===== config.mk =====
export PLATFORM = ihp-sg13g2
export DESIGN_NAME = mem_stage
export DESIGN_NICKNAME = d
export VERILOG_FILES = /design/src/rtl/mem_stage.sv
export SDC_FILE = /design/constraint.sdc
export NUM_CORES = 1
export LEC_CHECK = 0
export BUFFER_PORTS_ARGS = -buffer_cell sg13g2_buf_2
export CORE_ASPECT_RATIO = 0.7
export CORE_MARGIN = 20
export CORE_UTILIZATION = 52
export DETAILED_ROUTE_END_ITERATION = 16
export GPL_TIMING_DRIVEN = 0
export HOLD_SLACK_MARGIN = 0.15
export MAX_ROUTING_LAYER = Metal4
export PLACE_DENSITY = 0.85
export SYNTH_ARGS = -nofsm -noshare
export SYNTH_HDL_FRONTEND = slang
export SYNTH_SLANG_ARGS = --single-unit

===== constraint.sdc =====
create_clock -name clk -period 1.6 [get_ports clk]
set_input_delay 0.24 -clock clk [delete_from_list [all_inputs] [get_ports clk]]
set_output_delay 0.24 -clock clk [all_outputs]
set_load 0.05 [all_outputs]

===== src/rtl/mem_stage.sv =====
// Memory-access stage: turns ex_mem load/store controls into req/ack RAM transactions,
// extends load data for mem_wb and stalls upstream while an access is in flight.
module mem_stage #(
   parameter int ADDR_WIDTH     = 30,
   parameter int TIMEOUT_CYCLES = 16
) (
   input  logic                  clk,
   input  logic                  rst_n,
   input  logic                  valid_ex_mem,
   input  logic                  MemRead_ex_mem,
   input  logic                  MemWrite_ex_mem,
   input  logic [1:0]            mem_size_ex_mem,
   input  logic                  mem_unsigned_ex_mem,
   input  logic                  halt_ex_mem,
   input  logic [31:0]           alu_out_ex_mem,
   input  logic [31:0]           ram_write_data_ex_mem,
   output logic                  ram_req,
   output logic                  ram_we,
   output logic [ADDR_WIDTH-1:0] ram_addr,
   output logic [3:0]            ram_be,
   output logic [31:0]           ram_wdata,
   input  logic                  ram_ack,
   input  logic [31:0]           ram_rdata,
   output logic [31:0]           ram_read_data_mem,
   output logic                  mem_stall,
   output logic                  mem_misaligned,
   output logic                  mem_bus_error
);

   localparam int CNT_W = (TIMEOUT_CYCLES > 2) ? $clog2(TIMEOUT_CYCLES) : 1;

   typedef enum logic [1:0] {StIdle, StWait, StDone} state_t;

   state_t           r_state;
   logic [CNT_W-1:0] r_cnt;
   logic             r_load;
   logic             r_uns;
   logic [1:0]       r_size;
   logic [1:0]       r_off;

   logic             w_access;
   logic             w_mis;
   logic             w_start;
   logic             w_timeout;
   logic [3:0]       w_be;
   logic [31:0]      w_wdata;
   logic [7:0]       w_byte;
   logic [15:0]      w_half;
   logic [31:0]      w_ext;

   assign w_access = MemRead_ex_mem | MemWrite_ex_mem;
   // Reserved size 2'b11 is handled as a word, hence the test on size[1] alone.
   assign w_mis = ((mem_size_ex_mem == 2'b01) & alu_out_ex_mem[0]) |
                  (mem_size_ex_mem[1] & (alu_out_ex_mem[1:0] != 2'b00));
   assign mem_misaligned = (r_state == StIdle) & valid_ex_mem & w_access & w_mis;
   assign w_start = (r_state == StIdle) & valid_ex_mem & w_access & ~halt_ex_mem &
                    ~mem_misaligned;
   assign mem_stall = w_start | (r_state == StWait);
   assign w_timeout = (r_cnt == CNT_W'(TIMEOUT_CYCLES - 1));

   always_comb begin
      w_be    = 4'b1111;
      w_wdata = ram_write_data_ex_mem;
      if (mem_size_ex_mem == 2'b00) begin
         w_be    = 4'b0001 << alu_out_ex_mem[1:0];
         w_wdata = {4{ram_write_data_ex_mem[7:0]}};
      end else if (mem_size_ex_mem == 2'b01) begin
         w_be    = 4'b0011 << alu_out_ex_mem[1:0];
         w_wdata = {2{ram_write_data_ex_mem[15:0]}};
      end
   end

   always_comb begin
      w_byte = ram_rdata[{r_off, 3'b000} +: 8];
      w_half = ram_rdata[{r_off[1], 4'b0000} +: 16];
      if (r_size[1]) begin
         w_ext = ram_rdata;
      end else if (r_size[0]) begin
         w_ext = {{16{~r_uns & w_half[15]}}, w_half};
      end else begin
         w_ext = {{24{~r_uns & w_byte[7]}}, w_byte};
      end
   end

   always_ff @(posedge clk or negedge rst_n) begin
      if (!rst_n) begin
         r_state           <= StIdle;
         r_cnt             <= '0;
         r_load            <= 1'b0;
         r_uns             <= 1'b0;
         r_size            <= 2'b00;
         r_off             <= 2'b00;
         ram_req           <= 1'b0;
         ram_we            <= 1'b0;
         ram_addr          <= '0;
         ram_be            <= 4'b0000;
         ram_wdata         <= 32'h0;
         ram_read_data_mem <= 32'h0;
         mem_bus_error     <= 1'b0;
      end else begin
         unique case (r_state)
            StIdle: begin
               if (w_start) begin
                  r_state   <= StWait;
                  r_cnt     <= '0;
                  r_load    <= MemRead_ex_mem;
                  r_uns     <= mem_unsigned_ex_mem;
                  r_size    <= mem_size_ex_mem;
                  r_off     <= alu_out_ex_mem[1:0];
                  ram_req   <= 1'b1;
                  ram_we    <= ~MemRead_ex_mem;
                  ram_addr  <= alu_out_ex_mem[ADDR_WIDTH+1:2];
                  ram_be    <= w_be;
                  ram_wdata <= w_wdata;
               end
            end
            StWait: begin
               r_cnt <= r_cnt + CNT_W'(1);
               // Ack takes priority over a timeout landing in the same cycle.
               if (ram_ack) begin
                  r_state <= StDone;
                  ram_req <= 1'b0;
                  if (r_load) begin
                     ram_read_data_mem <= w_ext;
                  end
               end else if (w_timeout) begin
                  r_state           <= StDone;
                  ram_req           <= 1'b0;
                  mem_bus_error     <= 1'b1;
                  ram_read_data_mem <= 32'h0;
               end
            end
            StDone: begin
               r_state       <= StIdle;
               r_cnt         <= '0;
               mem_bus_error <= 1'b0;
            end
            default: r_state <= StIdle;
         endcase
      end
   end

endmodule


==> impl_summary.txt, run 1 <==
----------------------------------------------------
[Outcome]
  Status ... finished with violations
  Violated checks ... max-fanout violations, negative setup slack

[Floorplanning]
  Die Span Y ... 156.9 um
  Effective utilization at floorplan ... 53.76%
  Core Region ... 18890 um2
  Die Area ... 32480 um2
  TAP cells ... 0
  # rows ... 30
  Floorplan die width ... 207.0 um
  Boundary pin count ... 209

[Timing]
  Slew HR ... 85.92%
  Max-slew violations ... 0
  Fmax ... 605.6 MHz
  Maximum clock skew at final layout ... 0.02415 ns
  Final critical-path required period ... 1.651 ns
  Worst slew pin tran ... 0.3531 ns
  Count of endpoints failing hold in the final timing report ... 0
  Unrepaired setup endpoints after global routing ... true
  Setup-failing EPs final ... 1
  Setup ws final ... -0.05136 ns
  Pins over their fanout limit ... 1
  Fraction of the cycle the final worst path needs ... 103.2%

[Power and ir drop]
  Standby leakage power ... 398.7 nW
  Net switching share of the total power ... 29.16%
  Comb power frac ... 27.9%
  Internal Power ... 9.454 mW
  Fraction of power consumed by the clock network ... 31.2%
  Sequential power share ... 40.9%
  VDD IR max ... 0.01686 V
  Switch Pwr ... 3.891 mW
  Sum of internal, switching and leakage power ... 13.35 mW
  Power density of the placed cells ... 863.3 nW/um2

[Clock network]
  Clock tree from TritonCTS ... done
  Clock-pin slew reported for the worst setup and hold paths after clock tree synthesis ... 0.02 ns
  Number of buffers on the longest clock path ... 3
  Clock latency of the later-clocked register in the worst-skew pair ... 0.37 ns
  Clock tree root driver cell ... sg13g2_buf_8
  Number of clock buffers inserted by TritonCTS ... 49
  # H-tree levels ... 5
  Clock sink total ... 113

[Worst setup path]
  WP data arrival ... 1.41 ns
  Worst Path Required ... 1.36 ns
  Critical Path Fanout Max ... 3
  Worst path slowest cell ... sg13g2_or3_2
  Type of the setup path with the least slack ... flip-flop to primary output
  Startpoint type of the worst setup path ... flip-flop
  Top cell by count, worst path ... sg13g2_buf_8
  Kind of end point of the critical path ... primary output
  Delay of the slowest critical-path stage ... 0.26 ns
  Critical-path cell list ... buf_8 -> nor2_2 -> nand3_1 -> or3_2 -> buf_16 -> a21oi_2 -> buf_8

[Placed design]
  Post-place instance area ... 12370 um2
  Input/output buffers ... 207
  Final HPWL DP ... 20.52 mm
  Global placer's final weighted congestion ... 0.7369

[Logic synthesis]
  Mean Syn Cell Area ... 21.11 um2
  Biggest area contributors in the synthesized netlist ... sg13g2_dfrbpq_1, sg13g2_mux2_1, sg13g2_mux2_2
  Distinct cells, synth ... 29
  Share of the synthesized area in the top cell type ... 54.52%
  Post-Syn Nets ... 587
  Yosys Warn Count ... 1
  Post-synth top area cell ... sg13g2_dfrbpq_1
  Sequential area share after synthesis ... 54.52%
  Ys flop type ... sg13g2_dfrbpq_1
  Flip-flop and latch count after synthesis ... 113
  Mapped Area ... 10150 um2
  Gate Count Post-Synth ... 481

[Global routing]
  Maximum number of pins on one net before global-route repair ... 17
  Via count of the first global-routing pass ... 5796
  GRT Residual Overflow ... 0
  All-Layer GR Usage ... 16.92%
  Number of antenna violations at the first check in global routing ... 0
  First-pass GRT wire length ... 43.85 mm

[Finish]
  Register area ... 5539 um2
  Cell area after layout ... 15460 um2
  Antenna diodes ... 0
  Layout Nets ... 991
  Share of post-route cells with drive strength above 1 ... 36.97%
  Filler cell count in the final layout ... 598
  Area growth from synthesis to layout ... 52.25%
  Area of combinational cells with multiple inputs ... 3952 um2

[Flow run]
  Number of violations of the max-capacitance limit ... 0

[Drt]
  WL per Instance ... 33.10 um
  Remaining routing DRC violations ... 0
  Ratio of routed vias to standard cells ... 6.151
  Total via count in the routed design ... 5524
  Starting DRT DRC Count ... 376
  Remaining antenna violation count ... 0
  Iteration count of the initial detailed-routing pass ... 4
  Wirelength, routed ... 29.72 mm

[Hold path]
  Class of the worst hold path ... primary input to flip-flop

----------------------------------------------------
[layout make-up]
cell class | instances | area share [%]
plain buffers | 36 | 3.228
clock buffers | 49 | 9.730
clock inverters | 15 | 0.5282
inverters | 17 | 0.5986
multi-input cells | 312 | 25.56
flip-flops and latches | 113 | 35.83
repair buffers | 356 | 24.52
[synthesized netlist by cell type, types with 3 or more instances]
cell type and count:
sg13g2_a21o_1 10, sg13g2_a21oi_1 13, sg13g2_a221oi_1 9, sg13g2_a22oi_1 3, sg13g2_and2_1 6, sg13g2_buf_1 15
sg13g2_buf_16 5, sg13g2_buf_2 13, sg13g2_buf_8 5, sg13g2_dfrbpq_1 113, sg13g2_inv_1 17, sg13g2_mux2_1 71
sg13g2_mux2_2 35, sg13g2_nand2_1 41, sg13g2_nand2b_1 5, sg13g2_nand3_1 58, sg13g2_nand3b_1 9, sg13g2_nor2_1 8
sg13g2_nor2b_1 13, sg13g2_nor3_1 3, sg13g2_o21ai_1 17, sg13g2_or2_1 3
[routing by layer]
metal / GRT usage (%) / up-vias / routed length (um)
Metal1: - / 2603 / -
Metal5: - / - / 0
Metal3: 17.56 / 265 / 12030
Metal4: 1.194 / 0 / 1771
Metal2: 31.81 / 2656 / 15920
[through the flow]
stage	worst slack, ns	utilization (%)	setup TNS, ns	std cells	hold WS, ns
finish	-0.05136	81.84	-0.05136	898	0.1674
global route	-0.1463	81.84	-0.1474	898	0.1515
CTS	-0.1134	82.02	-0.3494	904	0.1517
detailed placement	-0.5952	65.50	-16.58	735	0.2906
global placement	-0.2402	63.70	-22.81	688	0.2782
floorplan	0.1536	-	0	481	0.2917
[path summary, 6_finish.rpt]
kind / start / endpoint / slack (ns) / cells past startpoint
worst max-delay path: r_state[0] / mem_stall / -0.05 / 7
worst min-delay path: ram_write_data_ex_mem[29] / ram_wdata[29] / 0.17 / 4
worst max register to register: r_state[0] / ram_read_data_mem[15] / 0.10 / 10
worst min register to register: ram_read_data_mem[14] / ram_read_data_mem[14] / 0.31 / 1
max in group asynchronous: rst_n / ram_read_data_mem[16] / 0.56 / 5
min in group asynchronous: rst_n / ram_read_data_mem[28] / 0.25 / 2
[worst max-delay path: cells and delay by family (launching register included)]
| kind | cells | cell delay (ns) |
|---|---|---|
| buffers and inverters | 3 | 0.28 |
| and+or+nand+nor | 3 | 0.48 |
| DFF | 1 | 0.19 |
| AOI/OAI and AO/OA | 1 | 0.08 |
[logic make-up (layout without fill, tap and decap cells)]
kind of cell | Yosys count | in the layout | synth area share [%]
AO/OA/AOI/OAI | 52 | 52 | 5.539
buffers and inverters | 56 | 473 | 6.683
flip-flops | 113 | 113 | 54.52
multiplexers | 107 | 107 | 19.94
AND/OR/NAND/NOR | 153 | 153 | 13.31
[flip-flops by register name, summed over array words and instances (netlist names)]
register	flops
mem_bus_error	1
r_cnt	4
r_load	1
r_off	2
r_size	2
r_state	2
r_uns	1
ram_addr	30
ram_be	4
ram_read_data_mem	32
ram_req	1
ram_wdata	32
ram_we	1
[placed cells by master (no fill, tap or decap), types with 32 or more instances in the layout]
cell type,instances
sg13g2_buf_8,41
sg13g2_mux2_1,71
sg13g2_nand3_1,58
sg13g2_inv_1,32
sg13g2_buf_2,222
sg13g2_dlygate4sd3_1,78
sg13g2_buf_1,73
sg13g2_nand2_1,40
sg13g2_dfrbpq_1,111
sg13g2_mux2_2,35
[repair_timing]
action | CTS | global route
pin swaps | 4 | 3
endpoints found under the setup margin | 67 | 66
gates cloned | 0 | 0
hold buffers | 72 | 6
resized for setup | 32 | 10
endpoints found under the hold margin | 74 | 6
setup buffers | 58 | 4
[power by group through the flow]
stage | registers (mW) | logic, mW | clock network [mW]
after floorplan | 6.80 | 0.972 | 0
after CTS | 5.43 | 3.70 | 4.16
after detailed placement | 5.44 | 3.54 | 0
final | 5.46 | 3.73 | 4.16
after global placement | 5.41 | 3.42 | 0
after global routing | 5.52 | 3.91 | 4.32
Note: power is estimated with default switching activity, not from simulation.
==> inputs of run 2 (changes only) <==
--- a/config.mk
+++ b/config.mk
@@ -14,6 +14,7 @@
 export HOLD_SLACK_MARGIN = 0.15
 export MAX_ROUTING_LAYER = Metal4
 export PLACE_DENSITY = 0.85
+export SETUP_SLACK_MARGIN = 0.3
 export SYNTH_ARGS = -nofsm -noshare
 export SYNTH_HDL_FRONTEND = slang
 export SYNTH_SLANG_ARGS = --single-unit
==> impl_summary.txt, run 2 (synthesized netlist as in run 1, its figures left out) <==
----------------------------------------------------
[Outcome]
  Status ... finished with violations
  Violated checks ... max-fanout violations, negative setup slack

[Worst setup path]
  Kind of end point of the critical path ... flip-flop
  Worst reg-to-reg setup slack ... -0.82 ns (-0.92 ns)
  Worst Path Required ... 1.83 ns (+0.47 ns)
  Top cell by count, worst path ... sg13g2_buf_1
  Worst reg-to-reg path cell count ... 26 (+16)
  Type of the setup path with the least slack ... flip-flop to flip-flop
  Worst path slowest cell ... sg13g2_dfrbpq_2
  Worst flop-to-flop path endpoint ... r_cnt[1]
  Delay of the slowest critical-path stage ... 0.19 ns (-0.07 ns)
  Reg-to-Reg Start ... r_state[0]
  Critical Path Fanout Max ... 3 (unchanged)
  WP data arrival ... 2.64 ns (+1.23 ns)
  Startpoint type of the worst setup path ... flip-flop

[Finish]
  Share of post-route cells with drive strength above 1 ... 40.15% (+3.2 points)
  Regs by FF count ... ram_read_data_mem x32, ram_wdata x32, ram_addr x30
  Antenna diodes ... 0 (unchanged)
  Leading cell types in the layout, fill and taps excluded ... sg13g2_buf_2, sg13g2_dfrbpq_1, sg13g2_buf_1
  Layout Nets ... 1042 (+5.1%)
  Filler cell count in the final layout ... 344 (-42%)
  Commonest non-fill, non-tap cell in the layout ... sg13g2_buf_2
  Area growth from synthesis to layout ... 68.03%

[Timing]
  Pins over their fanout limit ... 1 (unchanged)
  Fraction of the cycle the final worst path needs ... 151.1% (+48 points)
  Setup-failing EPs final ... 78 (+77)
  Total negative slack ... -27.96 ns (-27.91 ns)
  Worst slew pin tran ... 0.4028 ns (+0.04966 ns)
  Final critical-path required period ... 2.417 ns (+0.7657 ns)
  Setup ws final ... -0.8171 ns (-0.7657 ns)
  Slew HR ... 83.94% (-2.0 points)
  Maximum clock skew at final layout ... 0.01173 ns (-0.01242 ns)
  Fmax ... 413.7 MHz (-32%)
  Unrepaired setup endpoints after global routing ... true
  Post-Route Hold Slack ... 0.1623 ns (-0.005169 ns)
  Count of endpoints failing hold in the final timing report ... 0 (unchanged)
  Max-slew violations ... 0 (unchanged)

[Clock network]
  Number of clock buffers inserted by TritonCTS ... 49 (unchanged)
  Clock latency of the later-clocked register in the worst-skew pair ... 0.38 ns (about the same)
  Clock sink total ... 113 (unchanged)
  Clock tree from TritonCTS ... done
  Clock-pin slew reported for the worst setup and hold paths after clock tree synthesis ... 0.03 ns (about the same)
  Clock tree root driver cell ... sg13g2_buf_8
  # H-tree levels ... 5 (unchanged)
  Number of buffers on the longest clock path ... 3 (unchanged)

[Global routing]
  Number of antenna violations at the first check in global routing ... 0 (unchanged)
  GRT Residual Overflow ... 0 (unchanged)
  Maximum number of pins on one net before global-route repair ... 17 (unchanged)
  First-pass GRT wire length ... 46.94 mm (+7.1%)
  Via count of the first global-routing pass ... 5897 (+1.7%)
  All-Layer GR Usage ... 18.19% (+1.3 points)

[Floorplanning]
  # rows ... 30 (unchanged)
  Die Span Y ... 156.9 um (unchanged)
  Effective utilization at floorplan ... 53.76% (unchanged)
  Core Region ... 18890 um2 (unchanged)
  Die Area ... 32480 um2 (unchanged)
  Boundary pin count ... 209 (unchanged)
  TAP cells ... 0 (unchanged)
  Floorplan die width ... 207.0 um (unchanged)

[Drt]
  Iteration count of the initial detailed-routing pass ... 4 (unchanged)
  Total via count in the routed design ... 6756 (+22%)
  Remaining routing DRC violations ... 0 (unchanged)
  WL per Instance ... 43.52 um (+31%)
  Starting DRT DRC Count ... 752 (+100%)
  Ratio of routed vias to standard cells ... 7.119 (+16%)
  Remaining antenna violation count ... 0 (unchanged)
  Wirelength, routed ... 41.30 mm (+39%)

[Power and ir drop]
  Power density of the placed cells ... 818.9 nW/um2 (-5.1%)
  VDD IR max ... 0.01001 V (-41%)
  Standby leakage power ... 372.4 nW (-6.6%)

[Placed design]
  Input/output buffers ... 207 (unchanged)
  Global placer's final weighted congestion ... 0.7450 (+1.1%)
  Final HPWL DP ... 20.22 mm (-1.5%)

[Flow run]
  Number of violations of the max-capacitance limit ... 0 (unchanged)

[Hold path]
  WHS Path Cells ... 4 (unchanged)
  Hold wc startpoint ... ram_rdata[9]
  Worst Hold Path EP ... ram_read_data_mem[9]
  Class of the worst hold path ... primary input to flip-flop

----------------------------------------------------
-- run 2: changes by cell type in the layout (fill, tap and decap cells not counted), moves of 3 or more --
cell,delta
sg13g2_buf_8,+26
sg13g2_buf_16,+21
sg13g2_buf_1,+12
sg13g2_buf_2,-5
sg13g2_dlygate4sd3_1,-3
sg13g2_nand2_1,-3
sg13g2_nand2_2,+3
-- run 2: routing by layer --
| metal | wire length [um] | vias to the layer above | track usage, % |
|---|---|---|---|
| Metal5 | 0 | - | - |
| Metal4 | 6077 | 0 | 1.236 |
| Metal3 | 15550 | 749 | 18.16 |
| Metal2 | 19670 | 3298 | 35.19 |
| Metal1 | - | 2709 | - |
-- run 2: critical path: cells and delay by family, from the launching register on --
family	cells	cell delay, ns
AO/OA/AOI/OAI	1	0.13
AND/OR/NAND/NOR	2	0.11
flip-flops	1	0.19
buffers and inverters	23	1.82
-- run 2: worst max-delay path by stage --
| stage | start | slack (ns) | cells after the start | to |
|---|---|---|---|---|
| global route | r_state[0] | -0.89 | 26 | r_cnt[1] |
| CTS | r_state[1] | -0.27 | 26 | r_cnt[1] |
| detailed placement | r_state[1] | -0.64 | 11 | mem_stall |
| finish | r_state[0] | -0.82 | 26 | r_cnt[1] |
| floorplan | r_state[0] | 0.31 | 7 | mem_stall |
| global placement | rst_n | -0.22 | 1 | ram_addr[28] |
-- run 2: area by class of cell --
type	count	area (um2)	area share (%)
inverter	17	92.53	0.5424
clock inverter	15	81.65	0.4786
sequential	113	5539	32.47
timing repair buffer	404	5039	29.53
buffer	39	809.2	4.743
multi-input combinational	312	3995	23.42
clock buffer	49	1504	8.816
-- run 2: power breakdown --
| part | internal [mW] | switching (mW) |
|---|---|---|
| registers | 5.09 | 0.442 |
| clock network | 2.99 | 1.32 |
| logic | 1.52 | 2.60 |
| total | 9.60 | 4.37 |
-- run 2: per-stage QoR --
stage                     power, mW  setup WS, ns  instance area, um2  std cells  utilization (%)
after floorplan               7.777        0.3056               10160        481                -
after global placement        8.833       -0.2223               12040        688            63.73
after detailed placement      8.967       -0.6361               12380        735            65.53
after CTS                     13.37       -0.2739               16230        920            85.91
after global routing          14.27       -0.8935               17060        949            90.33
final                         13.97       -0.8171               17060        949            90.33
-- run 2: repair_timing --
action | 4_1_cts | 5_1_grt
resized for setup | 83 | 77
hold buffers | 73 | 2
setup buffers | 48 | 26
endpoints found under the setup margin | 113 | 110
pin swaps | 8 | 24
endpoints found under the hold margin | 73 | 2
==> inputs of run 3 (changes only) <==
--- a/config.mk
+++ b/config.mk
@@ -13,7 +13,7 @@
 export GPL_TIMING_DRIVEN = 0
 export HOLD_SLACK_MARGIN = 0.15
 export MAX_ROUTING_LAYER = Metal4
-export PLACE_DENSITY = 0.85
+export PLACE_DENSITY = 0.83
 export SETUP_SLACK_MARGIN = 0.3
 export SYNTH_ARGS = -nofsm -noshare
 export SYNTH_HDL_FRONTEND = slang
==> impl_summary.txt, run 3 (synthesized netlist as in run 1, its figures left out) <==
----------------------------------------------------
[Worst setup path]
  Worst reg-to-reg setup slack ... -0.56 ns (+0.26 ns)
  Reg-to-Reg Start ... r_state[1]
  Startpoint type of the worst setup path ... flip-flop
  Worst reg-to-reg path cell count ... 22 (-15%)
  Critical Path Fanout Max ... 3 (unchanged)
  Type of the setup path with the least slack ... flip-flop to flip-flop
  Worst Path Required ... 1.81 ns (-0.02 ns)
  Kind of end point of the critical path ... flip-flop
  Worst flop-to-flop path endpoint ... r_cnt[1]
  WP data arrival ... 2.37 ns (-0.27 ns)

[Power and ir drop]
  Sum of internal, switching and leakage power ... 13.94 mW (-0.23%)
  Power density of the placed cells ... 822.3 nW/um2 (+0.42%)
  VDD IR max ... 0.01011 V (+1.0%)
  Standby leakage power ... 374.4 nW (+0.55%)

[Clock network]
  Clock-pin slew reported for the worst setup and hold paths after clock tree synthesis ... 0.03 ns (about the same)
  # H-tree levels ... 5 (unchanged)
  Clock tree root driver cell ... sg13g2_buf_8
  Number of buffers on the longest clock path ... 3 (unchanged)
  Clock tree from TritonCTS ... done
  Number of clock buffers inserted by TritonCTS ... 49 (unchanged)
  Clock latency of the later-clocked register in the worst-skew pair ... 0.37 ns (about the same)
  Clock sink total ... 113 (unchanged)

[Finish]
  Share of post-route cells with drive strength above 1 ... 40.17% (about the same)
  Commonest non-fill, non-tap cell in the layout ... sg13g2_buf_2
  Leading cell types in the layout, fill and taps excluded ... sg13g2_buf_2, sg13g2_dfrbpq_1, sg13g2_buf_1
  Final core utilization ... 89.74% (-0.59 points)
  Antenna diodes ... 0 (unchanged)
  Regs by FF count ... ram_read_data_mem x32, ram_wdata x32, ram_addr x30
  Final std cells w/o fill ... 931 (-1.9%)
  Area growth from synthesis to layout ... 66.94%
  Layout Nets ... 1024 (-1.7%)

[Outcome]
  Status ... finished with violations
  Violated checks ... max-fanout violations, negative setup slack

[Placed design]
  Final HPWL DP ... 20.70 mm (+2.4%)
  # placed instances ... 736 (+0.14%)
  Global placer's final weighted congestion ... 0.7347 (-1.4%)
  Input/output buffers ... 207 (unchanged)
  Post-placement setup slack ... -0.4895 ns (+0.1465 ns)

[Drt]
  Remaining routing DRC violations ... 0 (unchanged)
  Total via count in the routed design ... 6471 (-4.2%)
  WL per Instance ... 43.05 um (-1.1%)
  Remaining antenna violation count ... 0 (unchanged)
  Starting DRT DRC Count ... 826 (+9.8%)
  Ratio of routed vias to standard cells ... 6.951 (-2.4%)
  Iteration count of the initial detailed-routing pass ... 5 (+1)
  Wirelength, routed ... 40.08 mm (-2.9%)

[Flow run]
  Number of violations of the max-capacitance limit ... 0 (unchanged)

[Floorplanning]
  Core Region ... 18890 um2 (unchanged)
  TAP cells ... 0 (unchanged)
  Die Area ... 32480 um2 (unchanged)
  # rows ... 30 (unchanged)
  Boundary pin count ... 209 (unchanged)
  Die Span Y ... 156.9 um (unchanged)
  Floorplan die width ... 207.0 um (unchanged)
  Effective utilization at floorplan ... 53.76% (unchanged)

[Timing]
  Setup-failing EPs final ... 38 (-51%)
  Maximum clock skew at final layout ... 0.01364 ns (+0.001903 ns)
  Post-Route Hold Slack ... 0.1690 ns (+0.006712 ns)
  Fraction of the cycle the final worst path needs ... 134.8% (-16 points)
  Fmax ... 463.5 MHz (+12%)
  Pins over their fanout limit ... 1 (unchanged)
  Count of endpoints failing hold in the final timing report ... 0 (unchanged)
  Max-slew violations ... 0 (unchanged)
  Worst slew pin tran ... 0.4696 ns (+0.06681 ns)
  Final critical-path required period ... 2.157 ns (-0.2597 ns)
  Setup ws final ... -0.5574 ns (+0.2597 ns)
  Unrepaired setup endpoints after global routing ... true
  Slew HR ... 81.27% (-2.7 points)

[Global routing]
  Via count of the first global-routing pass ... 5968 (+1.2%)
  Number of antenna violations at the first check in global routing ... 0 (unchanged)
  All-Layer GR Usage ... 19.27% (+1.1 points)
  Maximum number of pins on one net before global-route repair ... 17 (unchanged)
  First-pass GRT wire length ... 49.29 mm (+5.0%)
  GRT Residual Overflow ... 0 (unchanged)

[Hold path]
  Class of the worst hold path ... primary input to flip-flop
  Worst Hold Path EP ... ram_wdata[31]
  WHS Path Cells ... 4 (unchanged)
  Hold wc startpoint ... ram_write_data_ex_mem[31]

----------------------------------------------------
run 3: critical path, cell delays in order, from the launching register on:
cell	delay (ns)
sg13g2_dfrbpq_2	0.20
sg13g2_buf_8	0.09
sg13g2_buf_16	0.07
sg13g2_nor2_2	0.07
sg13g2_buf_1	0.09
sg13g2_buf_2	0.08
sg13g2_buf_1	0.07
sg13g2_buf_1	0.08
sg13g2_buf_1	0.08
sg13g2_buf_1	0.08
sg13g2_buf_1	0.07
sg13g2_buf_1	0.07
sg13g2_buf_1	0.08
sg13g2_buf_1	0.07
sg13g2_buf_1	0.07
sg13g2_buf_1	0.08
sg13g2_buf_1	0.08
sg13g2_buf_1	0.08
sg13g2_buf_2	0.09
sg13g2_buf_2	0.08
sg13g2_buf_8	0.07
sg13g2_nand2_1	0.07
sg13g2_o21ai_1	0.15
run 3: metal layers:
layer | up-vias | GRT usage (%) | routed length (um)
Metal1 | 2669 | - | -
Metal2 | 3143 | 37.61 | 19490
Metal3 | 659 | 18.66 | 15300
Metal4 | 0 | 1.727 | 5290
Metal5 | - | - | 0
run 3: per-stage QoR:
stage	setup TNS (ns)	cell area [um2]
floorplan	0	10160
global placement	-23.75	12040
detailed placement	-18.11	12390
CTS	-0.3236	15900
finish	-6.226	16950
global route	-7.827	16950
run 3: worst max-delay path by stage:
stage / end / slack [ns] / cells after the start / startpoint
4_1_cts: mem_stall / -0.14 / 10 / r_state[1]
2_1_floorplan: mem_stall / 0.31 / 7 / r_state[0]
3_5_place_dp: ram_wdata[1] / -0.49 / 10 / mem_size_ex_mem[1]
6_report: r_cnt[1] / -0.56 / 22 / r_state[1]
5_1_grt: r_cnt[1] / -0.63 / 22 / r_state[1]
3_3_place_gp: ram_addr[26] / -0.24 / 1 / rst_n
run 3: what timing repair did:
| action | in CTS | in global routing |
|---|---|---|
| setup buffers | 39 | 20 |
| setup endpoints to repair | 113 | 110 |
| resized for setup | 67 | 69 |
| pin swaps | 6 | 21 |
| endpoints found under the hold margin | 76 | 0 |
| hold buffers | 72 | 0 |
run 3: area by class of cell:
type | count | area (um2)
Clock buffer | 49 | 1504
Inverter | 17 | 92.53
Sequential cell | 113 | 5538
Buffer | 39 | 749.3
Multi-Input combinational cell | 312 | 3974
Timing Repair Buffer | 386 | 5011
Clock inverter | 15 | 81.65
Fill cell | 363 | 1938
run 3: power by group:
group	switching [mW]	internal [mW]	total [mW]
logic	2.59	1.50	4.10
clock network	1.32	2.99	4.31
registers	0.436	5.09	5.53
